This run uses the ASAP7 PDK with modified .lib files. The gates' delay, capacitance and power values were changed, so the results differ from those of the original ASAP7. The other PDK files (.lef, .gds, wire RC) are unchanged.

## config.mk

```make
export PLATFORM = asap7
export DESIGN_NAME = muldiv_seq
export DESIGN_NICKNAME = d
export VERILOG_FILES = /design/src/rtl/muldiv_seq.sv
export SDC_FILE = /design/constraint.sdc
export NUM_CORES = 1
export LEC_CHECK = 0
export ABC_AREA = 1
export BUFFER_PORTS_ARGS = -buffer_cell BUFx2_ASAP7_75t_R
export CAP_MARGIN = 40
export CORE_ASPECT_RATIO = 1.1
export CORE_UTILIZATION = 40
export CORNER = WC
export CTS_CLUSTER_DIAMETER = 15
export DETAILED_ROUTE_END_ITERATION = 6
export PLACE_DENSITY_LB_ADDON = 0.08
export SLEW_MARGIN = 20
export SYNTH_ARGS = -nofsm -noshare
export SYNTH_HDL_FRONTEND = slang
export SYNTH_SLANG_ARGS = --single-unit
export WC_NLDM_LIB_FILES = /design/modified/asap7sc7p5t_AO_RVT_SS_nldm_211120.lib /design/modified/asap7sc7p5t_INVBUF_RVT_SS_nldm_220122.lib /design/modified/asap7sc7p5t_OA_RVT_SS_nldm_211120.lib /design/modified/asap7sc7p5t_SIMPLE_RVT_SS_nldm_211120.lib /design/modified/asap7sc7p5t_SEQ_RVT_SS_nldm_220123.lib
```

## constraint.sdc

```tcl
# times in ps, capacitances in fF
create_clock -name clk_i -period 1590 [get_ports clk_i]
set_input_delay 477 -clock clk_i [delete_from_list [all_inputs] [get_ports clk_i]]
set_output_delay 477 -clock clk_i [all_outputs]
set_load 2 [all_outputs]
```

## src/rtl/muldiv_seq.sv

```systemverilog
// muldiv_seq - multi-cycle multiply/divide sequencer for the HI/LO unit.
//
// It has no adder of its own. It borrows the shared ALU through alu_src1_o,
// alu_src2_o and alu_ctrl_o. The ALU result comes back combinationally on
// alu_result_i in the same cycle.
//
// Ports:
//   clk_i, rst_i       clock; asynchronous active-high reset
//   start_i, op_i      request; op 00 MULTU, 01 MULT, 10 DIVU, 11 DIV
//   src1_i, src2_i     multiplicand/dividend, multiplier/divisor
//   flush_i            abort any in-flight operation
//   busy_o, done_o     busy outside IDLE; one-cycle completion pulse
//   div_zero_o         divide-by-zero flag, valid with done_o
//   hi_o, lo_o         product[2W-1:W]/remainder, product[W-1:0]/quotient
//   alu_*              shared ALU operand/control port and its result
//
// Build option: MULDIV_DIV_EN. When it is defined, DIVU/DIV are implemented.
// When it is undefined, divide requests complete early with zero results.
module muldiv_seq #(
    parameter int WIDTH            = 32,
    parameter int ALUCONTROL_WIDTH = 4
) (
    input  logic                        clk_i,
    input  logic                        rst_i,
    input  logic                        start_i,
    input  logic [1:0]                  op_i,
    input  logic [WIDTH-1:0]            src1_i,
    input  logic [WIDTH-1:0]            src2_i,
    input  logic                        flush_i,
    output logic                        busy_o,
    output logic                        done_o,
    output logic                        div_zero_o,
    output logic [WIDTH-1:0]            hi_o,
    output logic [WIDTH-1:0]            lo_o,
    output logic [WIDTH-1:0]            alu_src1_o,
    output logic [WIDTH-1:0]            alu_src2_o,
    output logic [ALUCONTROL_WIDTH-1:0] alu_ctrl_o,
    input  logic [WIDTH-1:0]            alu_result_i
);

    localparam int CW = (WIDTH > 1) ? $clog2(WIDTH) : 1;
    localparam logic [CW-1:0] LAST_ITER = CW'(WIDTH - 1);
    localparam logic [ALUCONTROL_WIDTH-1:0] ALU_ADD = ALUCONTROL_WIDTH'(4'b0010);
    localparam logic [ALUCONTROL_WIDTH-1:0] ALU_SUB = ALUCONTROL_WIDTH'(4'b0110);

    localparam logic [2:0] S_IDLE = 3'd0;
    localparam logic [2:0] S_PREP = 3'd1;
    localparam logic [2:0] S_ITER = 3'd2;
    localparam logic [2:0] S_FIX  = 3'd3;
    localparam logic [2:0] S_DONE = 3'd4;

    logic [2:0]       state_q, state_d;
    logic [1:0]       op_q, op_d;
    // h: multiply accumulator or remainder.
    // l: multiplier or dividend/quotient.
    // m: multiplicand or divisor.
    // Before PREP, l holds raw src1 and m holds raw src2.
    logic [WIDTH-1:0] h_q, h_d, l_q, l_d, m_q, m_d;
    logic [WIDTH-1:0] hi_q, hi_d, lo_q, lo_d;
    logic [CW-1:0]    cnt_q, cnt_d;
    logic             sign_q, sign_d;
    logic             dz_q, dz_d;
`ifdef MULDIV_DIV_EN
    logic             sign_r_q, sign_r_d;
`endif

    // Absolute values for PREP. Negation is done locally because the ALU
    // port is reserved for iterations.
    logic             a_neg, b_neg;
    logic [WIDTH-1:0] abs_a, abs_b;
    assign a_neg = op_q[0] & l_q[WIDTH-1];
    assign b_neg = op_q[0] & m_q[WIDTH-1];
    assign abs_a = a_neg ? -l_q : l_q;
    assign abs_b = b_neg ? -m_q : m_q;

    // Multiply step. The carry out of H+M is recovered from the unsigned
    // wrap of the ALU sum.
    logic             mul_carry;
    logic [WIDTH-1:0] mul_s;
    assign mul_carry = l_q[0] & (alu_result_i < h_q);
    assign mul_s     = l_q[0] ? alu_result_i : h_q;

    logic [2*WIDTH-1:0] prod_fix;
    assign prod_fix = sign_q ? -{h_q, l_q} : {h_q, l_q};

`ifdef MULDIV_DIV_EN
    // Restoring divide step on {R,Q} shifted left by one.
    logic             div_msb, div_ge;
    logic [WIDTH-1:0] div_r, div_qs;
    assign div_msb = h_q[WIDTH-1];
    assign div_r   = {h_q[WIDTH-2:0], l_q[WIDTH-1]};
    assign div_qs  = {l_q[WIDTH-2:0], 1'b0};
    assign div_ge  = div_msb | (div_r >= m_q);
`endif

    always_comb begin
        state_d    = state_q;
        op_d       = op_q;
        h_d        = h_q;
        l_d        = l_q;
        m_d        = m_q;
        hi_d       = hi_q;
        lo_d       = lo_q;
        cnt_d      = cnt_q;
        sign_d     = sign_q;
        dz_d       = dz_q;
`ifdef MULDIV_DIV_EN
        sign_r_d   = sign_r_q;
`endif
        alu_src1_o = '0;
        alu_src2_o = '0;
        alu_ctrl_o = ALU_ADD;

        case (state_q)
            S_IDLE: begin
                if (start_i && !flush_i) begin
                    state_d = S_PREP;
                    op_d    = op_i;
                    l_d     = src1_i;
                    m_d     = src2_i;
                end
            end
            S_PREP: begin
                sign_d = a_neg ^ b_neg;
`ifdef MULDIV_DIV_EN
                sign_r_d = a_neg;
`endif
                cnt_d  = '0;
                h_d    = '0;
                dz_d   = 1'b0;
                if (op_q[1]) begin
`ifdef MULDIV_DIV_EN
                    if (m_q == '0) begin
                        hi_d    = l_q;
                        lo_d    = '1;
                        dz_d    = 1'b1;
                        state_d = S_DONE;
                    end else begin
                        l_d     = abs_a;
                        m_d     = abs_b;
                        state_d = S_ITER;
                    end
`else
                    hi_d    = '0;
                    lo_d    = '0;
                    state_d = S_DONE;
`endif
                end else begin
                    l_d     = abs_b;
                    m_d     = abs_a;
                    state_d = S_ITER;
                end
            end
            S_ITER: begin
                cnt_d = cnt_q + CW'(1);
                if (cnt_q == LAST_ITER) state_d = S_FIX;
`ifdef MULDIV_DIV_EN
                if (op_q[1]) begin
                    alu_src1_o = div_r;
                    alu_src2_o = m_q;
                    alu_ctrl_o = ALU_SUB;
                    if (div_ge) begin
                        h_d = alu_result_i;
                        l_d = div_qs | WIDTH'(1);
                    end else begin
                        h_d = div_r;
                        l_d = div_qs;
                    end
                end else
`endif
                begin
                    alu_src1_o = h_q;
                    alu_src2_o = m_q;
                    alu_ctrl_o = ALU_ADD;
                    h_d = {mul_carry, mul_s[WIDTH-1:1]};
                    l_d = {mul_s[0], l_q[WIDTH-1:1]};
                end
            end
            S_FIX: begin
                state_d = S_DONE;
`ifdef MULDIV_DIV_EN
                if (op_q[1]) begin
                    lo_d = sign_q   ? -l_q : l_q;
                    hi_d = sign_r_q ? -h_q : h_q;
                end else
`endif
                begin
                    {hi_d, lo_d} = prod_fix;
                end
            end
            S_DONE:  state_d = S_IDLE;
            default: state_d = S_IDLE;
        endcase

        // A flush abandons the operation and leaves the visible results intact.
        if (flush_i && state_q != S_IDLE) begin
            state_d = S_IDLE;
            hi_d    = hi_q;
            lo_d    = lo_q;
            dz_d    = dz_q;
        end
    end

    always_ff @(posedge clk_i or posedge rst_i) begin
        if (rst_i) begin
            state_q  <= S_IDLE;
            op_q     <= '0;
            h_q      <= '0;
            l_q      <= '0;
            m_q      <= '0;
            hi_q     <= '0;
            lo_q     <= '0;
            cnt_q    <= '0;
            sign_q   <= 1'b0;
            dz_q     <= 1'b0;
`ifdef MULDIV_DIV_EN
            sign_r_q <= 1'b0;
`endif
        end else begin
            state_q  <= state_d;
            op_q     <= op_d;
            h_q      <= h_d;
            l_q      <= l_d;
            m_q      <= m_d;
            hi_q     <= hi_d;
            lo_q     <= lo_d;
            cnt_q    <= cnt_d;
            sign_q   <= sign_d;
            dz_q     <= dz_d;
`ifdef MULDIV_DIV_EN
            sign_r_q <= sign_r_d;
`endif
        end
    end

    assign busy_o     = (state_q != S_IDLE);
    assign done_o     = (state_q == S_DONE);
    assign div_zero_o = done_o & dz_q;
    assign hi_o       = hi_q;
    assign lo_o       = lo_q;

endmodule

```

## asap7_excerpts/config.mk

```make
# From asap7/config.mk (excerpt)
# A value set with ?= is a default, which the design's own settings replace.
export DONT_USE_CELLS          = *x1p*_ASAP7* *xp*_ASAP7*
export DONT_USE_CELLS          += SDF* ICG*
export MIN_ROUTING_LAYER       ?= M2
export MIN_CLK_ROUTING_LAYER   ?= M4
export MAX_ROUTING_LAYER       ?= M7
```

## asap7_excerpts/tech.lef

```lef
# From asap7/lef/asap7_tech_1x_201209.lef (excerpt)
LAYER M1
  TYPE ROUTING ;
  DIRECTION VERTICAL ;
  PITCH 0.036 ;
  WIDTH 0.018 ;
END M1
LAYER M2
  TYPE ROUTING ;
  DIRECTION HORIZONTAL ;
  WIDTH 0.018 ;
  PITCH 0.045 0.036 ;
END M2
LAYER M3
  TYPE ROUTING ;
  DIRECTION VERTICAL ;
  PITCH 0.036 ;
  WIDTH 0.018 ;
END M3
LAYER M4
  TYPE ROUTING ;
  DIRECTION HORIZONTAL ;
  PITCH 0.048 ;
  WIDTH 0.024 ;
END M4
LAYER M5
  TYPE ROUTING ;
  DIRECTION VERTICAL ;
  PITCH 0.048 ;
  WIDTH 0.024 ;
END M5
LAYER M6
  TYPE ROUTING ;
  DIRECTION HORIZONTAL ;
  PITCH 0.064 ;
  WIDTH 0.032 ;
END M6
LAYER M7
  TYPE ROUTING ;
  DIRECTION VERTICAL ;
  PITCH 0.064 ;
  WIDTH 0.032 ;
  TYPE ROUTING ;
  DIRECTION VERTICAL ;
END M7
# From asap7/lef/asap7sc7p5t_28_R_1x_220121a.lef (excerpt)
SITE asap7sc7p5t
  CLASS CORE ;
  SIZE 0.054 BY 0.270 ;
END asap7sc7p5t
```

## asap7_excerpts/setRC.tcl

```tcl
# From asap7/setRC.tcl (excerpt)
# Resistance in kohm and capacitance in fF, per um of wire. Final timing uses extracted values instead.
set_layer_rc -layer M2 -resistance 4.62311E-02 -capacitance 1.84542E-01
set_layer_rc -layer M3 -resistance 3.63251E-02 -capacitance 1.53955E-01
set_layer_rc -layer M4 -resistance 2.03083E-02 -capacitance 1.89434E-01
set_layer_rc -layer M5 -resistance 1.93005E-02 -capacitance 1.71593E-01
set_layer_rc -layer M6 -resistance 1.18619E-02 -capacitance 1.76146E-01
set_layer_rc -layer M7 -resistance 1.25311E-02 -capacitance 1.47030E-01
set_wire_rc -signal -resistance 3.23151E-02 -capacitance 1.73323E-01
set_wire_rc -clock -resistance 5.13971E-02 -capacitance 1.44549E-01
```

## asap7_excerpts/modified/cells.lib

```liberty
/* Modified .lib (not the original ASAP7 values) */
/* Excerpt of the modified library that the flow read. It holds, for a selection of cell families,
   the type with the most total area after synthesis of the first run. Some cells of the worst setup
   path after layout of the first run are included. Delay tables are given for some arcs of that
   path, cut to the rows and columns near its slews and loads. Where several tables fit an arc's
   edges, the slowest sets its delay; tables that set no delay on this path are left out. Further
   tables are examples, with their first few index points only. Units and nominal conditions, the
   same in each file, are given once. Other cells, attributes and tables are omitted. */
/* /design/modified/asap7sc7p5t_AO_RVT_SS_nldm_211120.lib (modified) */
library (asap7sc7p5t_AO_RVT_SS_nldm_211120) {
  delay_model : table_lookup;
  capacitive_load_unit (1,ff);
  leakage_power_unit : "1pW";
  time_unit : "1ps";
  voltage_unit : "1V";
  nom_voltage : 0.63;
  lu_table_template (delay_template_7x7_x1) {
    variable_1 : input_net_transition;
    variable_2 : total_output_net_capacitance;
  }
  power_lut_template (power_template_7x7_x1) {
    variable_1 : input_transition_time;
    variable_2 : total_output_net_capacitance;
  }
  cell (AO21x1_ASAP7_75t_R) {
    area : 0.08748;
    leakage_power () {
      value : 2265.71;
    }
    pin (Y) {
      direction : output;
      function : "(A1 * A2) + (B)";
      max_capacitance : 46.08;
      timing () {
        related_pin : "B";
        timing_sense : positive_unate;
        timing_type : combinational;
        when : "(!A1 * A2)";
        cell_fall (delay_template_7x7_x1) {
          index_1 ("160, 320");
          index_2 ("0.72, 1.44, 2.88");
          values ( \
            "55.6094, 60.7886, 69.2786", \
            "69.0461, 74.7265, 83.769" \
          );
        }
      }
      internal_power () {
        related_pin : "B";
        when : "(!A1 * !A2)";
        rise_power (power_template_7x7_x1) {
          index_1 ("5, 10");
          index_2 ("0.72, 1.44");
          values ( \
            "0.0809161, 0.0835705", \
            "0.0785722, 0.0813293" \
          );
        }
      }
    }
    pin (A1) {
      direction : input;
      capacitance : 0.694583;
    }
    pin (A2) {
      direction : input;
      capacitance : 0.71314;
    }
    pin (B) {
      direction : input;
      capacitance : 0.71434;
    }
  }
}
/* /design/modified/asap7sc7p5t_INVBUF_RVT_SS_nldm_220122.lib (modified) */
library (asap7sc7p5t_INVBUF_RVT_SS_nldm_211120) {
  lu_table_template (delay_template_7x7_x1) {
    variable_1 : input_net_transition;
    variable_2 : total_output_net_capacitance;
  }
  cell (BUFx2_ASAP7_75t_R) {
    area : 0.0729;
    leakage_power () {
      value : 4337.57;
    }
    pin (Y) {
      direction : output;
      function : "A";
      max_capacitance : 92.16;
      timing () {
        related_pin : "A";
        timing_sense : positive_unate;
        timing_type : combinational;
        cell_fall (delay_template_7x7_x1) {
          index_1 ("5, 10, 20, 40, 80, 160");
          index_2 ("1.44, 2.88, 5.76, 11.52, 23.04, 46.08, 92.16");
          values ( \
            "23.5367, 27.4867, 34.2014, 46.4938, 70.3765, 117.876, 212.69", \
            "24.9409, 28.8782, 35.6024, 47.9074, 71.7889, 119.307, 214.122", \
            "28.0146, 31.9659, 38.6811, 51.0078, 74.9141, 122.43, 217.25", \
            "33.9908, 37.9487, 44.6372, 56.836, 80.6864, 128.17, 222.988", \
            "43.4232, 47.6433, 54.5892, 66.9829, 90.8029, 137.822, 232.633", \
            "55.7555, 60.428, 67.738, 80.4509, 104.425, 151.707, 245.558" \
          );
        }
      }
    }
    pin (A) {
      direction : input;
      capacitance : 0.59767;
    }
  }
  cell (INVx1_ASAP7_75t_R) {
    area : 0.04374;
    leakage_power () {
      value : 1237.53;
    }
    pin (Y) {
      direction : output;
      function : "!A";
      max_capacitance : 46.08;
      timing () {
        related_pin : "A";
        timing_sense : negative_unate;
        timing_type : combinational;
        cell_rise (delay_template_7x7_x1) {
          index_1 ("10, 20");
          index_2 ("2.88, 5.76");
          values ( \
            "30.5724, 52.4797", \
            "34.8856, 56.767" \
          );
        }
      }
    }
    pin (A) {
      direction : input;
      capacitance : 0.613492;
    }
  }
}
/* /design/modified/asap7sc7p5t_OA_RVT_SS_nldm_211120.lib (modified) */
library (asap7sc7p5t_OA_RVT_SS_nldm_211120) {
  lu_table_template (delay_template_7x7_x1) {
    variable_1 : input_net_transition;
    variable_2 : total_output_net_capacitance;
  }
  cell (OA22x2_ASAP7_75t_R) {
    area : 0.1458;
    leakage_power () {
      value : 3450.41;
    }
    pin (Y) {
      direction : output;
      function : "(A1 * B1) + (A1 * B2) + (A2 * B1) + (A2 * B2)";
      max_capacitance : 92.16;
      timing () {
        related_pin : "A1";
        timing_sense : positive_unate;
        timing_type : combinational;
        cell_rise (delay_template_7x7_x1) {
          index_1 ("5, 10, 20");
          index_2 ("1.44, 2.88, 5.76");
          values ( \
            "40.7621, 48.2828, 61.399", \
            "42.7438, 50.2937, 63.3885", \
            "47.1274, 54.6619, 67.7483" \
          );
        }
      }
    }
    pin (A1) {
      direction : input;
      capacitance : 0.616721;
    }
    pin (A2) {
      direction : input;
      capacitance : 0.663264;
    }
    pin (B1) {
      direction : input;
      capacitance : 0.562115;
    }
    pin (B2) {
      direction : input;
      capacitance : 0.626275;
    }
  }
}
/* /design/modified/asap7sc7p5t_SIMPLE_RVT_SS_nldm_211120.lib (modified) */
library (asap7sc7p5t_SIMPLE_RVT_SS_nldm_211120) {
  lu_table_template (delay_template_7x7_x1) {
    variable_1 : input_net_transition;
    variable_2 : total_output_net_capacitance;
  }
  power_lut_template (power_template_7x7_x1) {
    variable_1 : input_transition_time;
    variable_2 : total_output_net_capacitance;
  }
  cell (AND2x2_ASAP7_75t_R) {
    area : 0.08748;
    leakage_power () {
      value : 3771.63;
    }
    pin (Y) {
      direction : output;
      function : "(A * B)";
      max_capacitance : 92.16;
    }
    pin (A) {
      direction : input;
      capacitance : 0.483296;
    }
    pin (B) {
      direction : input;
      capacitance : 0.529619;
    }
  }
  cell (AND2x4_ASAP7_75t_R) {
    area : 0.1458;
    pin (Y) {
      direction : output;
      function : "(A * B)";
      max_capacitance : 184.32;
      timing () {
        related_pin : "B";
        timing_sense : positive_unate;
        timing_type : combinational;
        cell_rise (delay_template_7x7_x1) {
          index_1 ("40, 80, 160");
          index_2 ("5.76, 11.52, 23.04");
          values ( \
            "49.5459, 60.8999, 82.4308", \
            "59.7645, 71.321, 92.9958", \
            "73.8687, 85.5271, 107.247" \
          );
        }
      }
    }
    pin (A) {
      direction : input;
      capacitance : 1.02904;
    }
    pin (B) {
      direction : input;
      capacitance : 0.988063;
    }
  }
  cell (AND3x1_ASAP7_75t_R) {
    area : 0.08748;
    pin (Y) {
      direction : output;
      function : "(A * B * C)";
      max_capacitance : 46.08;
      timing () {
        related_pin : "B";
        timing_sense : positive_unate;
        timing_type : combinational;
        cell_rise (delay_template_7x7_x1) {
          index_1 ("80, 160");
          index_2 ("5.76, 11.52");
          values ( \
            "97.3778, 139.632", \
            "111.118, 153.691" \
          );
        }
      }
    }
    pin (A) {
      direction : input;
      capacitance : 0.592561;
    }
    pin (B) {
      direction : input;
      capacitance : 0.552024;
    }
    pin (C) {
      direction : input;
      capacitance : 0.55117;
    }
  }
  cell (MAJx2_ASAP7_75t_R) {
    area : 0.13122;
    leakage_power () {
      value : 5650.37;
    }
    pin (Y) {
      direction : output;
      function : "(A * B) + (A * C) + (B * C)";
      max_capacitance : 92.16;
      timing () {
        related_pin : "A";
        timing_sense : positive_unate;
        timing_type : combinational;
        cell_rise (delay_template_7x7_x1) {
          index_1 ("5, 10, 20");
          index_2 ("1.44, 2.88");
          values ( \
            "30.7587, 36.4715", \
            "32.2383, 37.9352", \
            "35.3395, 41.0239" \
          );
        }
      }
    }
    pin (A) {
      direction : input;
      capacitance : 0.605909;
    }
    pin (B) {
      direction : input;
      capacitance : 1.14039;
    }
    pin (C) {
      direction : input;
      capacitance : 0.962057;
    }
  }
  cell (NAND2x1_ASAP7_75t_R) {
    area : 0.08748;
    leakage_power () {
      value : 1499.25;
    }
    pin (Y) {
      direction : output;
      function : "(!A) + (!B)";
      max_capacitance : 46.08;
      timing () {
        related_pin : "A";
        timing_sense : negative_unate;
        timing_type : combinational;
        cell_rise (delay_template_7x7_x1) {
          index_1 ("5, 10");
          index_2 ("0.72, 1.44");
          values ( \
            "17.6626, 23.2631", \
            "19.6026, 25.2513" \
          );
        }
      }
    }
    pin (A) {
      direction : input;
      capacitance : 1.18387;
    }
    pin (B) {
      direction : input;
      capacitance : 1.18329;
    }
  }
  cell (NOR2x1_ASAP7_75t_R) {
    area : 0.08748;
    leakage_power () {
      value : 2109.95;
    }
    pin (Y) {
      direction : output;
      function : "(!A * !B)";
      max_capacitance : 46.08;
      timing () {
        related_pin : "A";
        timing_sense : negative_unate;
        timing_type : combinational;
        cell_rise (delay_template_7x7_x1) {
          index_1 ("5, 10, 20");
          index_2 ("0.72, 1.44");
          values ( \
            "12.9686, 17.2932", \
            "14.4864, 18.8431", \
            "17.114, 21.5033" \
          );
        }
      }
      internal_power () {
        related_pin : "B";
        rise_power (power_template_7x7_x1) {
          index_1 ("5, 10, 20");
          index_2 ("0.72, 1.44, 2.88");
          values ( \
            "0.128925, 0.130802, 0.131832", \
            "0.125469, 0.127719, 0.129602", \
            "0.12268, 0.124511, 0.127322" \
          );
        }
      }
    }
    pin (A) {
      direction : input;
      capacitance : 1.13765;
    }
    pin (B) {
      direction : input;
      capacitance : 1.15634;
    }
  }
  cell (OR3x1_ASAP7_75t_R) {
    area : 0.08748;
    leakage_power () {
      value : 2812.07;
    }
    pin (Y) {
      direction : output;
      function : "(A) + (B) + (C)";
      max_capacitance : 46.08;
      timing () {
        related_pin : "A";
        timing_sense : positive_unate;
        timing_type : combinational;
        cell_rise (delay_template_7x7_x1) {
          index_1 ("5, 10, 20");
          index_2 ("0.72, 1.44, 2.88");
          values ( \
            "13.8606, 17.3719, 24.1005", \
            "15.1171, 18.6458, 25.406", \
            "17.623, 21.1329, 27.8163" \
          );
        }
      }
    }
    pin (A) {
      direction : input;
      capacitance : 0.598605;
    }
    pin (B) {
      direction : input;
      capacitance : 0.556884;
    }
    pin (C) {
      direction : input;
      capacitance : 0.557452;
    }
  }
  cell (TIEHIx1_ASAP7_75t_R) {
    area : 0.04374;
    leakage_power () {
      value : 2.83259;
    }
    pin (H) {
      direction : output;
      function : "1";
    }
  }
  cell (XOR2x2_ASAP7_75t_R) {
    area : 0.16038;
    leakage_power () {
      value : 7669.26;
    }
    pin (Y) {
      direction : output;
      function : "(A * !B) + (!A * B)";
      max_capacitance : 92.16;
      timing () {
        related_pin : "A";
        timing_sense : positive_unate;
        timing_type : combinational;
        when : "!B";
        cell_rise (delay_template_7x7_x1) {
          index_1 ("5, 10, 20");
          index_2 ("1.44, 2.88");
          values ( \
            "37.2561, 44.1423", \
            "38.8989, 45.7703", \
            "41.7288, 48.6" \
          );
        }
      }
    }
    pin (A) {
      direction : input;
      capacitance : 0.923508;
    }
    pin (B) {
      direction : input;
      capacitance : 0.98226;
    }
  }
}
/* /design/modified/asap7sc7p5t_SEQ_RVT_SS_nldm_220123.lib (modified) */
library (asap7sc7p5t_SEQ_RVT_SS_nldm_220123) {
  lu_table_template (delay_template_7x7) {
    variable_1 : input_net_transition;
    variable_2 : total_output_net_capacitance;
  }
  power_lut_template (passive_power_template_7x1) {
    variable_1 : input_transition_time;
  }
  cell (DFFASRHQNx1_ASAP7_75t_R) {
    area : 0.37908;
    leakage_power () {
      value : 8369.18;
    }
    pin (QN) {
      direction : output;
      function : "IQN";
      max_capacitance : 46.08;
      timing () {
        related_pin : "CLK";
        timing_sense : non_unate;
        timing_type : rising_edge;
        cell_rise (delay_template_7x7) {
          index_1 ("5, 10");
          index_2 ("0.72, 1.44, 2.88");
          values ( \
            "58.8207, 65.1627, 75.679", \
            "60.2574, 66.6109, 77.1242" \
          );
        }
      }
    }
    pin (CLK) {
      direction : input;
      capacitance : 0.460021;
      internal_power () {
        when : "(!D * !RESETN * !SETN * !QN)";
        rise_power (passive_power_template_7x1) {
          index_1 ("5, 10");
          values ( \
            "0.199532, 0.198054" \
          );
        }
      }
    }
    pin (D) {
      direction : input;
      capacitance : 0.55948;
    }
    pin (RESETN) {
      direction : input;
      capacitance : 0.746267;
    }
    pin (SETN) {
      direction : input;
      capacitance : 1.08799;
    }
    ff (IQN,IQNN) {
      clear : "!SETN";
      clocked_on : "CLK";
      next_state : "!D";
      preset : "!RESETN";
    }
  }
}
```

Results with the modified .lib:
The excerpt's cells in the synthesized netlist of the first run
Instances and area
  DFFASRHQNx1: number 171, area 64.823 µm²
  AO21x1: number 185, area 16.184 µm²
  NOR2x1: number 161, area 14.084 µm²
  OR3x1: number 133, area 11.635 µm²
  INVx1: number 186, area 8.136 µm²
  BUFx2: number 106, area 7.727 µm²
  NAND2x1: number 72, area 6.299 µm²
  OA22x2: number 40, area 5.832 µm²
  XOR2x2: number 32, area 5.132 µm²
  AND2x2: number 51, area 4.461 µm²
  AND3x1: number 21, area 1.837 µm²
  MAJx2: number 5, area 0.656 µm²
  AND2x4: number 1, area 0.146 µm²
  TIEHIx1: number 1, area 0.044 µm²
  types not in the excerpt (30): number 392, area 46.437 µm²
  all cells: number 1557, area 193.433 µm²

Slew, load and delay along the final worst setup path of the first run
Extracted parasitics: loads include the wires, and delays are computed at the effective capacitance, not at the whole load.
Launch
  path kind: in2reg
  input arrival: 477.0 ps
Arc by arc
  BUFx2: pins A -> Y, transitions fall -> fall, wire delay to the input 0.1 ps, input transition 0.3 ps, fanout 2, output load 2.09 fF, arc delay 23.9 ps, arrival at the output 501.0 ps
  INVx1: pins A -> Y, transitions fall -> rise, wire delay to the input 0.1 ps, input transition 15.6 ps, fanout 5, output load 4.68 fF, arc delay 46.5 ps, arrival at the output 547.7 ps
  AND3x1: pins B -> Y, transitions rise -> rise, wire delay to the input 0.4 ps, input transition 86.8 ps, fanout 8, output load 6.56 fF, arc delay 104.1 ps, arrival at the output 652.2 ps
  AND2x4: pins B -> Y, transitions rise -> rise, wire delay to the input 0.6 ps, input transition 119.5 ps, fanout 19, output load 21.49 fF, arc delay 95.7 ps, arrival at the output 748.6 ps
  INVx3: pins A -> Y, transitions rise -> fall, wire delay to the input 2.7 ps, input transition 101.8 ps, fanout 17, output load 18.19 fF, arc delay 79.8 ps, arrival at the output 831.1 ps
  BUFx2: pins A -> Y, transitions fall -> fall, wire delay to the input 3.6 ps, input transition 102.8 ps, fanout 29, output load 36.71 fF, arc delay 117.1 ps, arrival at the output 951.8 ps
  AO21x1: pins B -> Y, transitions fall -> fall, wire delay to the input 10.3 ps, input transition 179.2 ps, fanout 1, output load 1.55 fF, arc delay 63.1 ps, arrival at the output 1025.2 ps
  AOI21x1: pins B -> Y, transitions fall -> rise, wire delay to the input 0.1 ps, input transition 27.1 ps, fanout 1, output load 0.79 fF, arc delay 21.6 ps, arrival at the output 1046.9 ps
  AO21x1: pins B -> Y, transitions rise -> rise, wire delay to the input 0.1 ps, input transition 44.3 ps, fanout 1, output load 0.93 fF, arc delay 32.6 ps, arrival at the output 1079.5 ps
At the end point
  arrival: 1079.6 ps
  required time: 1656.3 ps
  setup slack: 576.7 ps

Results with the modified .lib:
==> key figures, run 1 <==
Outcome
  • Status: finished, final reports clean

Setup path
  • Worst-path maximum fanout: 29
  • RR Startpoint: state_q[1]
  • R2R Setup Slk: 715 ps
  • Max incr delay on CP: 117 ps
  • Critical Path Sink: lo_o[21]
  • Critical path cell sequence: BUFx2 > INVx1 > AND3x1 > AND2x4 > INVx3 > BUFx2 > AO21x1 > AOI21x1 > AO21x1
  • Critical Path AT: 1080 ps
  • Worst Reg-to-Reg Cells: 9
  • Slowest CP cell: BUFx2
  • Critical path required time: 1656 ps
  • Kind of critical path: input pin to register
  • Reg-to-reg endpoint: l_q[5]
  • Startpoint type of the worst setup path: input pin
  • Crit end category: register
  • Crit. Startpoint: flush_i

Routing
  • Drt pass-1 iters: 4
  • Vias: 15717
  • Drt total wl: 5.67 mm
  • Post-DR wirelength/cell: 2.74 um
  • Vias per cell: 7.58
  • Detail Route Antenna Nets: 0
  • DRC Markers: 0
  • Initial detailed-routing violation count: 400

Power and ir drop
  • P_int: 408 uW
  • Clk pwr share: 11.5%
  • Worst VDD drop: 1.08 mV
  • Switching share of power: 51.6%
  • Sw power: 439 uW
  • Power per Cell Area: 3800 nW/um2
  • Sequential power share: 26.4%
  • Logic pwr share: 62.1%
  • Lkg Pwr: 4440 nW

GRT
  • GR Overflow Total: 0
  • Largest net degree at the start of global routing: 62
  • Number of global-route vias before repair: 13983
  • Global-route wire length before repair: 8.44 mm
  • All-Layer GR Usage: 11.8%
  • Most used routing layer in global routing: M2
  • GR Layer Usage M2: 28.0%
  • GRT M3 Usage: 24.2%
  • M4 Use GR: 2.99%

STA
  • Fmax: 987 MHz
  • Tcrit/Tclk final: 63.7%
  • # setup viols final: 0
  • Final slew viol count: 0
  • Final hold vios: 0
  • Setup TNS Final: 0 ps
  • RSZ-0062 raised after global routing: false
  • Tmin final: 1013 ps
  • Clock Skews: 10.0 ps
  • Slew HR: 19.4%
  • Slew @ Worst Pin: 258 ps

Run
  • Max-cap violations: 0

Synthesis
  • Cells after Synth: 1557
  • Avg Cell Area, Syn: 0.124 um2
  • Distinct cells, synth: 44
  • Async SR Flop Fraction: 100%
  • Post-synthesis register bit count: 171
  • Sequential cell area fraction in the yosys report: 33.5%
  • Synth Warn #: 1
  • Mapped Area: 193 um2
  • Ys flop type: DFFASRHQNx1

Clocking
  • # hold bufs at CTS: 0
  • CTS Root Cell: BUFx8
  • Setup repair bufs after CTS: 0
  • CTS tree: done
  • # resized after CTS: 0
  • CTS clk-pin slew, worst paths: 17 ps
  • Clock Latency Late Sink: 105 ps
  • H-tree level count: 4
  • Longest Clk Path Bufs: 2
  • Clock sinks: 171
  • CTS Buf Count: 17

Placed design
  • DP Wirelength: 4.38 mm
  • Global placement routability congestion: 0.566
  • # port buffers: 231
  • Post-placement cell area: 216 um2

Cells and area
  • Fin nets: 1992
  • Area grow syn2layout: 15.9%
  • Design area: 224 um2
  • Antenna diodes: 0
  • Share of layout cells above drive strength 1: 28.1%

Min path
  • Hold WC Path Type: register to register

Floorplanning
  • Core area: 480 um2
  • Die W: 23.0 um
  • FP Rows: 85
  • Initial Util: 40.3%
  • Die Span Y: 25.1 um
  • Die area: 576 um2
  • I/O Pins: 237
[cell type report]
class	count	area, um2
sequential	171	64.8
multi-input combinational	1076	111
clock buffer	29	7.14
fill	2717	255
inverter	192	8.66
timing repair buffer	256	19.7
tap	170	4.96
tie	176	7.70
clock inverter	3	0.219
[power groups by stage]
stage	logic (mW)	clock network, mW	registers (mW)
2_1_floorplan	0.471	0	0.196
3_3_place_gp	0.520	0	0.226
3_5_place_dp	0.522	0	0.226
4_1_cts	0.524	0.0995	0.225
5_1_grt	0.554	0.103	0.229
6_report	0.529	0.0980	0.225
[flip-flops by register name (all words and copies together) (netlist names)]
register,count
hi_o,32
m_q,32
state_q,3
h_q,32
op_q,2
sign_q,1
l_q,32
lo_o,32
cnt_q,5
[per-stage QoR]
stage | instances | worst slack, ps | power (mW) | hold WS (ps) | util, %
2_1_floorplan | 1731 | 84.0 | 0.666 | 68.6 | -
3_5_place_dp | 2036 | 489 | 0.749 | 71.4 | 45.0
5_1_grt | 2073 | 564 | 0.886 | 73.4 | 46.8
6_report | 2073 | 577 | 0.852 | 71.4 | 46.8
4_1_cts | 2068 | 590 | 0.848 | 71.3 | 46.5
3_3_place_gp | 2036 | 493 | 0.746 | 70.9 | 45.0
[cells by family after synthesis]
group / share of synthesized area [%]
AO/OA/AOI/OAI: 29.8
XOR/XNOR: 3.24
adder cells (fa/ha/maj): 0.339
buffers and inverters: 9.00
flip-flops: 33.5
other: 0.0452
AND/OR/NAND/NOR: 24.1
[worst min-delay path by stage]
stage               startpoint  endpoint  slack [ps]  cells past startpoint
global route           l_q[15]   l_q[15]          73                      1
global placement       l_q[15]   l_q[15]          71                      1
detailed placement     l_q[15]   l_q[15]          71                      1
CTS                    l_q[15]   l_q[15]          71                      1
floorplan              l_q[15]   l_q[15]          69                      1
finish                 l_q[15]   l_q[15]          71                      1
[worst max-delay path: cells and delay by family]
kind,cells,cell delay (ps)
compound gates,3,117
simple gates,2,200
buf+inv,4,267
[Yosys cell counts (4+ instances only)]
cell / n / area, um2
OA21x2: 53 / 5.41
BUFx3: 6 / 0.525
AOI21x1: 109 / 12.7
AND2x2: 51 / 4.46
AND3x1: 21 / 1.84
AND4x1: 6 / 0.612
XOR2x2: 32 / 5.13
XNOR2x2: 6 / 0.962
DFFASRHQNx1: 171 / 64.8
OAI21x1: 27 / 3.15
OR4x1: 20 / 2.04
AOI221x1: 7 / 1.43
OR2x2: 35 / 3.06
AOI22x1: 17 / 2.48
OR5x1: 4 / 0.467
AO32x1: 25 / 2.92
AO221x1: 19 / 2.77
INVx1: 186 / 8.14
INVx2: 6 / 0.350
OR3x1: 133 / 11.6
OA22x2: 40 / 5.83
NOR2x1: 161 / 14.1
MAJx2: 5 / 0.656
OAI22x1: 14 / 2.04
BUFx2: 106 / 7.73
AO22x1: 12 / 1.57
AO21x1: 185 / 16.2
NAND2x1: 72 / 6.30
[placed cells by master, fill, tap and decap left out, drive strengths merged, types with 7 or more instances in the layout]
cell,instances
XOR2,33
TIEHI,172
AOI221,7
OAI21,27
OR3,136
BUF,285
OAI22,14
NAND2,74
INV,195
NOR2,162
AO221,19
AO22,12
OA22,40
OA21,53
AOI22,17
AO21,185
AND3,21
DFFASRHQN,171
OR4,20
AND2,52
AO32,25
AOI21,109
OR2,36
[metal layers]
metal,wire [um],vias up,share of wire [%]
M6,0,0,0
M7,0,-,0
M3,2790,877,49
M2,2280,8906,40
M4,465,132,8.2
M5,128,2,2.3
M1,-,5800,-
Power figures use the tool's default switching activity.
==> run 2: changes to the inputs <==
- ABC_AREA: 1 -> 0
- clock period: 1590 -> 970 ps (I/O delays scaled with it)
Results with the modified .lib:
==> key figures, run 2 <==
Synthesis
  • Distinct cells, synth: 43
  • Post-synthesis register bit count: 171
  • Async SR Flop Fraction: 100%
  • Synth area leader: DFFASRHQNx1
  • Ys flop type: DFFASRHQNx1
  • Synth Warn #: 1
  • Most frequent cell after synthesis: DFFASRHQNx1
  • Mapped Area: 187 um2
  • Main area contributors after synthesis: DFFASRHQNx1 (35%), AO22x1 (5.4%), AND2x2 (5.3%)
  • Post-synth top cells: DFFASRHQNx1 (171), INVx1 (160), AND2x2 (114), BUFx2 (114), AO21x1 (106)
  • Sequential cell area fraction in the yosys report: 34.6%
  • Cells after Synth: 1407
  • Avg Cell Area, Syn: 0.133 um2
  • Share of the synthesized area in the top cell type: 34.6%

Cells and area
  • Antenna diodes: 0
  • Area grow syn2layout: 15.3%
  • Design area: 216 um2
  • Commonest non-fill, non-tap cell in the layout: BUFx2
  • Post-route insts no fill: 1901
  • Share of layout cells above drive strength 1: 35.5%
  • Most frequent cells in the layout: BUFx2 (245), TIEHIx1 (172), DFFASRHQNx1 (171)
  • Fillcell total: 2591
  • Fin nets: 1824

Placed design
  • Post-placement cell area: 208 um2
  • # port buffers: 231
  • Global placement routability congestion: 0.548
  • Placed Cells: 1867
  • Setup WS pre-CTS: 219 ps
  • DP Wirelength: 4.04 mm

Floorplanning
  • Die area: 559 um2
  • Core area: 461 um2
  • Die W: 22.6 um
  • Die Span Y: 24.7 um
  • Initial Util: 40.6%
  • FP Rows: 83
  • I/O Pins: 237

Clocking
  • Clock Latency Late Sink: 106 ps
  • CTS Root Cell: BUFx8
  • CTS tree: done
  • CTS Buf Count: 17
  • Clock sinks: 171
  • Setup repair bufs after CTS: 0
  • Longest Clk Path Bufs: 2
  • # hold bufs at CTS: 0
  • CTS clk-pin slew, worst paths: 18 ps
  • H-tree level count: 4
  • # resized after CTS: 0

Setup path
  • Crit end category: primary output
  • Worst-path maximum fanout: 92
  • Worst Reg-to-Reg Cells: 6
  • Startpoint type of the worst setup path: register
  • Max incr delay on CP: 116 ps
  • RR Startpoint: l_q[1]
  • Critical path cell sequence: INVx1 > AND3x1 > BUFx10 > AND2x2 > BUFx2
  • Slowest CP cell: DFFASRHQNx1
  • Critical path required time: 679 ps
  • Reg-to-reg endpoint: hi_o[14]
  • Critical Path AT: 605 ps
  • R2R Setup Slk: 212 ps
  • Kind of critical path: register to primary output

Routing
  • Drt pass-1 iters: 4
  • Drt total wl: 5.41 mm
  • Post-DR wirelength/cell: 2.84 um
  • Vias: 15076
  • Vias per cell: 7.93
  • Detail Route Antenna Nets: 0
  • Initial detailed-routing violation count: 440
  • DRC Markers: 0

STA
  • RSZ-0062 raised after global routing: false
  • Tcrit/Tclk final: 92.4%
  • Slew @ Worst Pin: 245 ps
  • Final hold vios: 0
  • Fmax: 1120 MHz
  • # setup viols final: 0
  • Setup TNS Final: 0 ps
  • Worst Slack Setup Final: 73.7 ps
  • Tmin final: 896 ps
  • Slew HR: 23.6%
  • Clock Skews: 10.5 ps
  • Final slew viol count: 0
  • Hold WS: 76.9 ps

Min path
  • Hold path depth: 1
  • Hold Crit Endpoint: lo_o[20]
  • Hold WC Path Type: register to register
  • Worst Hold Launch: lo_o[20]

GRT
  • All-Layer GR Usage: 11.4%
  • Largest net degree at the start of global routing: 113
  • GR Overflow Total: 0
  • Global-route wire length before repair: 7.91 mm
  • Number of global-route vias before repair: 12929

Power and ir drop
  • Worst VDD drop: 1.45 mV
  • Lkg Pwr: 4450 nW
  • Power per Cell Area: 3610 nW/um2

Outcome
  • Status: finished, final reports clean

Run
  • Max-cap violations: 0
==> run 2: cell count changes after synthesis, moves of 47 or more <==
cell and change:
AND2x2 +63, AND3x1 +50, AND4x1 +47, AO21x1 -79
AO22x1 +65, AOI21x1 -77, NOR2x1 -126, OR3x1 -80
XNOR2x2 +54
==> run 2: layout make-up <==
cell class	instances	area, um2	area share (%)
sequential	171	64.8	30.0
timing repair buffer	253	19.2	8.90
clock buffer	24	6.42	2.97
multi-input combinational	943	105	48.7
tap	166	4.84	2.24
tie	176	7.70	3.56
inverter	160	7.10	3.29
clock inverter	8	0.671	0.311
==> run 2: metrics by stage <==
| stage | power [mW] | utilization, % |
|---|---|---|
| 2_1_floorplan | 0.561 | - |
| 3_3_place_gp | 0.619 | 45.2 |
| 3_5_place_dp | 0.620 | 45.2 |
| 4_1_cts | 0.779 | 46.8 |
| 5_1_grt | 0.808 | 46.8 |
| 6_report | 0.780 | 46.8 |
==> run 2: worst max-delay path: cells and delay by family, from the launching register on <==
kind                   cells  cell delay, ps
buffers and inverters      3             169
flip-flops                 1             116
AND/OR/NAND/NOR            2             149
==> run 2: per-layer routing <==
layer  global-route usage [%]  wire, um  up-vias
M1                          -         -     5442
M2                       28.1      2240     8640
M3                       22.5      2610      864
M4                       2.88       445      130
M5                       2.32       116        0
M6                          0         0        0
M7                          0         0        -
==> run 2: worst max-delay path by stage <==
| stage | cells after the start | end | slack, ps | startpoint |
|---|---|---|---|---|
| 2_1_floorplan | 1 | cnt_q[0] | 175 | rst_i |
| 3_3_place_gp | 7 | l_q[21] | 225 | flush_i |
| 3_5_place_dp | 7 | l_q[21] | 219 | flush_i |
| 4_1_cts | 5 | alu_src1_o[1] | 119 | state_q[1] |
| 5_1_grt | 5 | alu_src1_o[7] | 59 | state_q[1] |
| 6_report | 5 | alu_src1_o[3] | 74 | state_q[1] |
==> run 2: where the power goes <==
group	switching, mW	internal, mW
logic	0.201	0.181
clock network	0.0770	0.0811
registers	0.0686	0.166
total	0.347	0.429
==> run 2: kinds of logic (layout without fill, tap and decap cells) <==
group / after synthesis / after routing / share of synthesized area [%]
and+or+nand+nor: 419 / 419 / 21.2
AOI/OAI and AO/OA: 429 / 429 / 26.8
buffers and inverters: 291 / 445 / 9.20
DFF: 171 / 171 / 34.6
xor gates and xnor gates: 91 / 91 / 7.79
adders and majority gates: 4 / 4 / 0.280
other: 2 / 176 / 0.0467
==> run 3: changes to the inputs <==
- REMOVE_ABC_BUFFERS: unset -> 1
Results with the modified .lib:
==> key figures, run 3 (same netlist as run 2, synthesis figures left out) <==
Power and ir drop
  • Power per Cell Area: 3600 nW/um2
  • Logic pwr share: 49.1%
  • Worst VDD drop: 1.66 mV
  • Sequential power share: 30.1%
  • Sw power: 344 uW
  • Clk pwr share: 20.9%
  • Lkg Pwr: 4530 nW
  • Switching share of power: 43.9%
  • Pwr Total: 783 uW
  • P_int: 435 uW

STA
  • Fmax: 1120 MHz
  • Final hold vios: 0
  • Tmin final: 897 ps
  • RSZ-0062 raised after global routing: false
  • # setup viols final: 0
  • Tcrit/Tclk final: 92.4%
  • Hold WS: 77.1 ps
  • Clock Skews: 8.99 ps
  • Slew @ Worst Pin: 249 ps
  • Slew HR: 22.3%
  • Worst Slack Setup Final: 73.2 ps
  • Final slew viol count: 0

GRT
  • All-Layer GR Usage: 11.8%
  • Global-route wire length before repair: 8.11 mm
  • Number of global-route vias before repair: 13418
  • GR Overflow Total: 0
  • Largest net degree at the start of global routing: 98

Setup path
  • WP buf/inv: 3
  • Slowest CP cell: DFFASRHQNx1
  • Startpoint type of the worst setup path: register
  • Worst-path maximum fanout: 97
  • Critical path required time: 679 ps
  • Critical Path AT: 606 ps
  • R2R Setup Slk: 250 ps
  • Kind of critical path: register to primary output
  • Max incr delay on CP: 113 ps
  • CP delay by family, top: buffers and inverters
  • Crit end category: primary output
  • Critical path cell sequence: INVx1 > AND3x1 > BUFx10 > AND2x2 > BUFx2

Clocking
  • H-tree level count: 4
  • Longest Clk Path Bufs: 2
  • CTS clk-pin slew, worst paths: 17 ps
  • Clock sinks: 171
  • CTS Root Cell: BUFx8
  • # resized after CTS: 0
  • Clock Latency Late Sink: 107 ps
  • CTS tree: done
  • Setup repair bufs after CTS: 0
  • # hold bufs at CTS: 0
  • CTS Buf Count: 17

Floorplanning
  • FP Rows: 83
  • Initial Util: 40.6%
  • Core area: 461 um2
  • I/O Pins: 237
  • Die area: 559 um2
  • Die W: 22.6 um
  • Die Span Y: 24.7 um

Routing
  • Initial detailed-routing violation count: 386
  • Post-DR wirelength/cell: 2.90 um
  • Drt pass-1 iters: 4
  • Vias per cell: 7.98
  • M4 wire len: 494 um
  • DRC Markers: 0
  • Vias: 15241
  • M3 WL: 2.80 mm
  • Detail Route Antenna Nets: 0
  • Drt total wl: 5.53 mm
  • WL M2: 2.10 mm

Cells and area
  • Most frequent cells in the layout: BUFx2 (242), TIEHIx1 (172), DFFASRHQNx1 (171)
  • Antenna diodes: 0
  • Design area: 217 um2
  • Share of layout cells above drive strength 1: 35.8%
  • Fin nets: 1832
  • Area grow syn2layout: 16.0%
  • Commonest non-fill, non-tap cell in the layout: BUFx2

Min path
  • Hold WC Path Type: register to register

Placed design
  • Setup WS pre-CTS: 215 ps
  • Post-placement cell area: 209 um2
  • DP Wirelength: 4.01 mm
  • # port buffers: 231
  • Global placement routability congestion: 0.546

Outcome
  • Status: finished, final reports clean

Run
  • Max-cap violations: 0
-- run 3: through the flow --
stage	cells	setup TNS (ps)	util (%)
3_3_place_gp	1871	0	45.3
4_1_cts	1908	0	47.0
3_5_place_dp	1876	0	45.4
2_1_floorplan	1450	-71669	-
6_report	1909	0	47.1
5_1_grt	1909	0	47.1
-- run 3: worst reg2reg max path, stage by stage (launching register included) --
cell and delay (ps):
DFFASRHQNx1 135, INVx1 79, OR3x1 86, AND2x2 150
BUFx3 90, AOI22x1 36, OA211x2 89, AOI21x1 22
-- run 3: layout make-up --
class	instances	area, um2
tie cells	176	7.70
well taps	166	4.84
fillers	2612	244
clock buffers	25	6.82
clock inverters	7	0.583
multi-input cells	943	105
repair buffers	261	20.2
flip-flops and latches	171	64.8
inverters	160	7.07
-- run 3: metal layers --
| metal | GRT usage (%) | up-vias |
|---|---|---|
| M3 | 24.8 | 877 |
| M1 | - | 5458 |
| M2 | 26.7 | 8766 |
| M7 | 0 | - |
| M4 | 3.54 | 138 |
| M6 | 0 | 0 |
| M5 | 2.57 | 2 |
-- run 3: power by group through the flow --
stage	combinational, mW	sequential [mW]	clock [mW]
after floorplan	0.319	0.243	0
after global placement	0.376	0.240	0
after detailed placement	0.382	0.237	0
after CTS	0.383	0.235	0.166
after global routing	0.402	0.239	0.172
final	0.384	0.235	0.163
-- run 3: final timing paths --
kind	endpoint	startpoint	depth (start not counted)
worst max-delay path	alu_src1_o[4]	state_q[1]	5
worst min-delay path	lo_o[20]	lo_o[20]	1
worst max register to register	l_q[22]	state_q[2]	7
worst min register to register	lo_o[20]	lo_o[20]	1
max in group asynchronous	m_q[0]	rst_i	4
min in group asynchronous	hi_o[30]	rst_i	2
